## config.mk

```make
export PLATFORM = asap7
export DESIGN_NAME = als_sample_sched
export DESIGN_NICKNAME = d
export VERILOG_FILES = /design/src/rtl/als_sample_sched.sv
export SDC_FILE = /design/constraint.sdc
export NUM_CORES = 1
export LEC_CHECK = 0
export BUFFER_PORTS_ARGS = -buffer_cell BUFx4_ASAP7_75t_R
export CORE_MARGIN = 1.2
export CORE_UTILIZATION = 47
export CORNER = BC
export DETAILED_ROUTE_END_ITERATION = 10
export GPL_TIMING_DRIVEN = 0
export PLACE_DENSITY_LB_ADDON = 0.15
export SLEW_MARGIN = 20
export SYNTH_ARGS = -nofsm -noshare
export SYNTH_HDL_FRONTEND = slang
export SYNTH_SLANG_ARGS = --single-unit
```

## constraint.sdc

```tcl
# times in ps, capacitances in fF
create_clock -name clk -period 680 [get_ports clk]
set_input_delay 0 -clock clk [delete_from_list [all_inputs] [get_ports clk]]
set_output_delay 0 -clock clk [all_outputs]
set_load 5 [all_outputs]
```

## src/rtl/als_sample_sched.sv

```systemverilog
// Ambient-light sample scheduler. It requests a conversion every PERIOD_CYCLES, supervises
// each reply with a timeout, and publishes the truncated mean of 2**AVG_LOG2 good samples.
module als_sample_sched #(
  parameter int PERIOD_CYCLES  = 100000,
  parameter int TIMEOUT_CYCLES = 1024,
  parameter int AVG_LOG2       = 2
) (
  input  logic       clk,
  input  logic       rst_n,
  input  logic       enable,
  output logic       conv_start,
  input  logic       conv_done,
  input  logic [7:0] conv_data,
  output logic [7:0] avg_data,
  output logic       avg_valid,
  output logic       busy,
  output logic       timeout_err
);

  localparam int PW = $clog2(PERIOD_CYCLES);
  localparam int TW = $clog2(TIMEOUT_CYCLES + 1);
  localparam int SW = AVG_LOG2 + 1;
  localparam int AW = 8 + AVG_LOG2;

  localparam logic [PW-1:0] PERIOD_LAST  = PW'(PERIOD_CYCLES - 1);
  localparam logic [TW-1:0] TMO_LAST     = TW'(TIMEOUT_CYCLES - 1);
  localparam logic [SW-1:0] SAMPLES_FULL = SW'(2 ** AVG_LOG2);

  typedef enum logic [2:0] {
    IDLE,
    WAIT_TICK,
    START,
    CONVERT,
    PUBLISH
  } state_e;

  state_e        state_q, state_d;
  logic [PW-1:0] period_q, period_d;
  logic [TW-1:0] tmo_q, tmo_d;
  logic [SW-1:0] samples_q, samples_d;
  logic [AW-1:0] acc_q, acc_d;
  logic [7:0]    avg_data_q, avg_data_d;
  logic          avg_valid_q, avg_valid_d;
  logic          conv_start_q, conv_start_d;
  logic          busy_q, busy_d;
  logic          timeout_err_q, timeout_err_d;
  logic          tick;

  assign tick = (period_q == PERIOD_LAST);

  always_comb begin
    // NOTE: every signal gets a default before the case so no path leaves it unassigned,
    // which is what keeps this block from inferring latches.
    state_d       = state_q;
    tmo_d         = tmo_q;
    samples_d     = samples_q;
    acc_d         = acc_q;
    avg_data_d    = avg_data_q;
    avg_valid_d   = 1'b0;
    timeout_err_d = timeout_err_q;
    conv_start_d  = (state_q == START);
    period_d      = (state_q == IDLE || tick) ? '0 : period_q + PW'(1);

    case (state_q)
      IDLE: begin
        if (enable) state_d = WAIT_TICK;
      end
      WAIT_TICK: begin
        if (tick) state_d = START;
      end
      START: begin
        tmo_d   = '0;
        state_d = CONVERT;
      end
      CONVERT: begin
        // A reply in the final timeout cycle still counts as a good sample.
        if (conv_done) begin
          acc_d     = acc_q + AW'(conv_data);
          samples_d = samples_q + SW'(1);
          state_d   = (samples_d == SAMPLES_FULL) ? PUBLISH : WAIT_TICK;
        end else if (tmo_q == TMO_LAST) begin
          timeout_err_d = 1'b1;
          state_d       = WAIT_TICK;
        end else begin
          tmo_d = tmo_q + TW'(1);
        end
      end
      PUBLISH: begin
        avg_data_d  = acc_q[AVG_LOG2 +: 8];
        avg_valid_d = 1'b1;
        acc_d       = '0;
        samples_d   = '0;
        state_d     = WAIT_TICK;
      end
      default: state_d = IDLE;
    endcase

    // Disabling aborts everything except the last published value; a request pulse
    // already in flight from START still completes through conv_start_d.
    if (!enable) begin
      state_d       = IDLE;
      period_d      = '0;
      acc_d         = '0;
      samples_d     = '0;
      timeout_err_d = 1'b0;
      avg_valid_d   = 1'b0;
      avg_data_d    = avg_data_q;
    end

    busy_d = (state_d == START) || (state_d == CONVERT);
  end

  always_ff @(posedge clk) begin
    if (!rst_n) begin
      state_q       <= IDLE;
      period_q      <= '0;
      tmo_q         <= '0;
      samples_q     <= '0;
      acc_q         <= '0;
      avg_data_q    <= '0;
      avg_valid_q   <= 1'b0;
      conv_start_q  <= 1'b0;
      busy_q        <= 1'b0;
      timeout_err_q <= 1'b0;
    end else begin
      // NOTE: non-blocking assignments so every flop samples the pre-edge values,
      // independent of statement order.
      state_q       <= state_d;
      period_q      <= period_d;
      tmo_q         <= tmo_d;
      samples_q     <= samples_d;
      acc_q         <= acc_d;
      avg_data_q    <= avg_data_d;
      avg_valid_q   <= avg_valid_d;
      conv_start_q  <= conv_start_d;
      busy_q        <= busy_d;
      timeout_err_q <= timeout_err_d;
    end
  end

  assign conv_start  = conv_start_q;
  assign avg_data    = avg_data_q;
  assign avg_valid   = avg_valid_q;
  assign busy        = busy_q;
  assign timeout_err = timeout_err_q;

endmodule

```

### Yosys cells after proc, flatten, opt, wreduce, memory -nomap -nowiden

Index checks and enable logic that the tools add are counted.

| storage, ports and cells | value |
|---|---|
| flip-flop bits (word level) | 56 |
| input port bits | 12 |
| word-level logic and storage cells | 55 |

| cells by class | value |
|---|---|
| $add $sub $neg | 4 |
| eq/ne operators | 12 |
| mux-type cells | 14 |
| bitwise logic cells | 3 |
| reductions and logical operators | 12 |

Operator list:

| cell | count |
|---|---|
| $mux 11 | 2 |
| $pmux 11 s2 | 1 |
| $pmux 10 s2 | 1 |
| $mux 3 | 6 |
| $add 17x1->17 const B | 1 |
| $eq 17x17->1 const B | 1 |
| $eq 3x2->1 const B | 4 |
| $pmux 3 s4 | 1 |
| $add 11x1->11 const B | 1 |
| $eq 11x10->1 const B | 1 |
| $add 10x8->10 | 1 |
| $mux 10 | 1 |
| $eq 3x3->1 const B | 2 |
| $ne 2x2->1 const B | 3 |
| $pmux 3 s2 | 1 |
| $reduce_and 2->1 | 3 |
| $reduce_and 3->1 | 2 |
| $reduce_bool 2->1 | 2 |
| $add 3x1->3 const B | 1 |
| $eq 3x1->1 const B | 1 |
| $logic_not 3->1 | 1 |
| $not 1->1 | 3 |
| $reduce_or 3->1 | 1 |
| $logic_or 1x1->1 | 2 |
| 2 further kinds | 2 |

### Depth between registers and ports, before layout

| depth | value |
|---|---|
| depth after elaboration | 8 |
| gate-level depth with buffers | 10 |
| gate-level depth less buffers | 10 |

### Worst setup path after synthesis

OpenSTA, ideal clock, no wires.

| timing | value |
|---|---|
| kind | register to register |
| from | reg period_q[0] |
| to | reg period_q[16] |
| setup time | 15.2 ps |
| arrival time | 238.3 ps |
| required time | 664.8 ps |
| setup slack | 426.5 ps |
| stages on the path, launching flop included | 8 |
| path buffers | 0 |
| cells stage by stage | DFFHQNx1 -> OR5x2 -> OR3x2 -> OR3x2 -> OR3x2 -> OR3x2 -> OAI21x1 -> AND3x2 |

| on the way | value |
|---|---|
| cells in the longest elaborated chain, start to end | 3 |
| elaborated cells on any way between the ends | 4 |

Ends and longest elaborated chain:

| item | RTL line | source |
|---|---|---|
| start, declared | 38 | `logic [PW-1:0] period_q, period_d;` |
| start signal, assigned | 129 | `period_q <= period_d;` |
| parallel branches: the longest is 3 deep, another holds $add 17x1->17 | n/a |  |

Several ways; the timed one is not identified.
A chain may end at the register's enable or synchronous reset.

### Worst setup path after layout

Same ends and word-level chain as after synthesis.

==> run_results.csv <==
group,metric,value,unit
run_status,status,"completed",
layout,final_layout_size_suffix_gt1_frac,0.372,
sta,slew_viol_final,0,
global_route,grt.overflow.total,0,
die,die_area,144,sq um
setup_path,startpoint_type,"flip-flop",
die,die_width,12.0,microns
synthesis,async_flop_share,0,
setup_path,worstSetupPathType,"flip-flop to flip-flop",
sta,period_share,0.386,
placement,io_buffer_count,23,
synthesis,synthesis.area,43.4,sq um
die,core,90.3,sq um
min_path,min_path_type,"primary input to flip-flop",
clock_network,cts_sinks,55,
sta,hold_viol_final,0,
global_route,grt_pass1_wl,1260,microns
synthesis,synth_compound_gate_area_share,0.225,
synthesis,synth_fp_nets,362,
clock_network,cts_tree,"done",
die,io_pins,24,
layout,syn_to_final_growth,13.6,%
global_route,grt_use_total,0.0635,
global_route,grt_start_max_net_pins,17,
power,intPower,0.152,mW
setup_path,crit_required,717,ps
routing,wire_per_inst,1.60,microns
die,dieHeight,12.0,microns
run,cap_violations,0,
layout,nNetsFinal,402,
power,switching_share,0.236,
clock_network,clkTransAtPathRegs,39,ps
die,rows,35,
power,sequentialPowerShare,0.613,
power,static-leakage-power,33.4,nW
layout,antenna_cells,0,
power,p_comb_frac,0.062,
die,initial_core_util,0.480,
clock_network,cts_resized,0,
sta,setup_tns,0,ps
clock_network,cts-htree-levels,2,
synthesis,yosys_warnings,1,
clock_network,numCtsBuffers,5,
routing,wl,736,microns
global_route,grt_pass1_vias,2848,
routing,dr_wl_m3,335,microns
setup_path,slowest_delay,53,ps
routing,viasPerCell,6.63,
sta,rsz0062_at_grt,"false",
placement,place_congestion,0.548,
setup_path,critical_path_arrival,300,ps
synthesis,seq_area_frac_synth,0.370,
layout,fill_cells,481,
setup_path,path_cells,"OR5x2 > OR3x2 > OR3x2 > OR3x2 > OR3x2 > OAI21x1 > AND3x2",
synthesis,synthSimpleGateAreaFrac,0.295,
clock_network,worstSkewPairLatency,45,ps
setup_path,cpMostUsedCell,"OR3x2",
sta,worst_slew_pin_slew,80.1,ps
layout,mostFrequentLayoutCells,"55 x DFFHQNx1, 45 x INVx1, 35 x AND3x1",
sta,max_freq,3810,MHz
routing,wl_m4,40,microns
synthesis,synthCells,349,
synthesis,syn_area_per_cell,0.124,sq um
power,clock_power_share,0.325,
sta,final.min_clock_period,262,ps
sta,clock_skew,5.60,ps
placement,dp_hpwl,536,microns
power,power_switching,0.0468,mW
setup_path,crit_family,"simple AND/OR/NAND/NOR gates",
routing,dr.pass1.iters,4,
synthesis,synth_xor_area_frac,0.0262,
routing,vias,3051,
power,report.power.total,0.198,mW
setup_path,cpMaxStageDelayCell,"DFFHQNx1",
clock_network,clockRootBuffer,"BUFx2",
clock_network,clock_path_buffers,2,
sta,setup_violations,0,
synthesis,ys_ff_latch,55,
layout,seqCellArea,16.0,sq um
setup_path,cp-end-kind,"flip-flop",
layout,final_common_cell,"DFFHQNx1",
synthesis,synth_comb_area_leader,"simple AND/OR/NAND/NOR gates",
synthesis,synthAdderAreaFrac,0.0168,
routing,wl_m2,341,microns
routing,route.detailed.drc,0,
sta,slew_headroom,0.750,
routing,ant_nets,0,
setup_path,path_buf_inv,0,
synthesis,synthFlopType,"DFFHQNx1",
power,p_per_area,4030,mW/mm^2
layout,multi_input_area,24.4,sq um
routing,top_layer_used,"M5",
routing,drt_iter0_markers,68,
power,ir_drop,1330,uV
synthesis,synth_cell_types,36,
setup_path,worstPathMaxFanout,5,
final cells by class:
cell class,instances,area share
timing repair buffer,33,0.0624
clock buffer,7,0.0145
sequential,55,0.325
multi-input combinational,236,0.496
buffer,13,0.0192
inverter,45,0.0399
clock inverter,1,0.00148
tap,70,0.0414
cell families (layout without fill, tap and decap cells):
family,count (synthesis),count (layout)
simple gates,139,139
compound gates,85,85
buf+inv,58,99
flops,55,55
xor+xnor,7,7
fa+ha+maj,5,5
tightest hold or removal path, cell delays in order:
cell and delay [ps]:
BUFx4 15, INVx1 8, XNOR2x2 20, NAND2x1 7, AOI211x1 12
cell usage after synthesis (all sizes together), types with 8 or more instances:
master  instances  share of area
AND2           17          0.034
AND3           36          0.073
AND4            8          0.019
AO21           15          0.030
BUF            13          0.022
DFFHQN         55           0.37
INV            45          0.045
NAND2          25          0.050
NOR2           19          0.038
OA21           27          0.064
OA211          18          0.048
OAI21           8          0.022
OR2            10          0.023
OR3            14          0.031
state kept, by name (all words and copies together) (netlist names):
register and count:
conv_start 1, timeout_err 1, period_q 17, acc_q 10, busy 1, avg_valid 1, state_q 2, tmo_q 11
avg_data 8, samples_q 3
per-stage QoR:
stage | hold WS [ps] | cell area, sq um | instances | worst slack [ps] | utilization
final | 2.91 | 49.3 | 460 | 418 | 0.546
after global routing | 1.73 | 49.3 | 460 | 411 | 0.546
after CTS | 2.21 | 49.3 | 460 | 419 | 0.546
after detailed placement | 27.9 | 47.8 | 442 | 418 | 0.529
after global placement | 27.6 | 47.8 | 442 | 419 | 0.529
after floorplan | 7.03 | 43.4 | 349 | 426 | -
routing by layer:
layer,up-vias,global-route usage
M7,-,0
M6,0,0
M5,0,0.0164
M4,19,0.0157
M3,113,0.124
M2,1643,0.153
M1,1276,-
power by group through the flow:
stage / clock network [mW] / logic [mW] / registers [mW]
floorplan: 0 / 0.00673 / 0.126
global placement: 0 / 0.0111 / 0.126
detailed placement: 0 / 0.0112 / 0.126
CTS: 0.0663 / 0.0123 / 0.122
global route: 0.0695 / 0.0128 / 0.122
finish: 0.0644 / 0.0123 / 0.122
path summary, 6_finish.rpt:
check | from | endpoint | slack, ps | cells after the start
max | period_q[0]$_SDFF_PP0_ | period_q[16]$_SDFF_PP0_ | 418 | 7
min | conv_data[6] | acc_q[6]$_SDFFE_PN0P_ | 3 | 5
max reg2reg | period_q[0]$_SDFF_PP0_ | period_q[16]$_SDFF_PP0_ | 418 | 7
min reg2reg | acc_q[5]$_SDFFE_PN0P_ | acc_q[5]$_SDFFE_PN0P_ | 43 | 1
repair_timing:
item | 4_1_cts | 5_1_grt
endpoints found under the hold margin | 19 | 0
endpoints found under the setup margin | 0 | 0
hold buffers | 10 | 0
setup buffers | 0 | 0
Power figures use the tool's default switching activity.
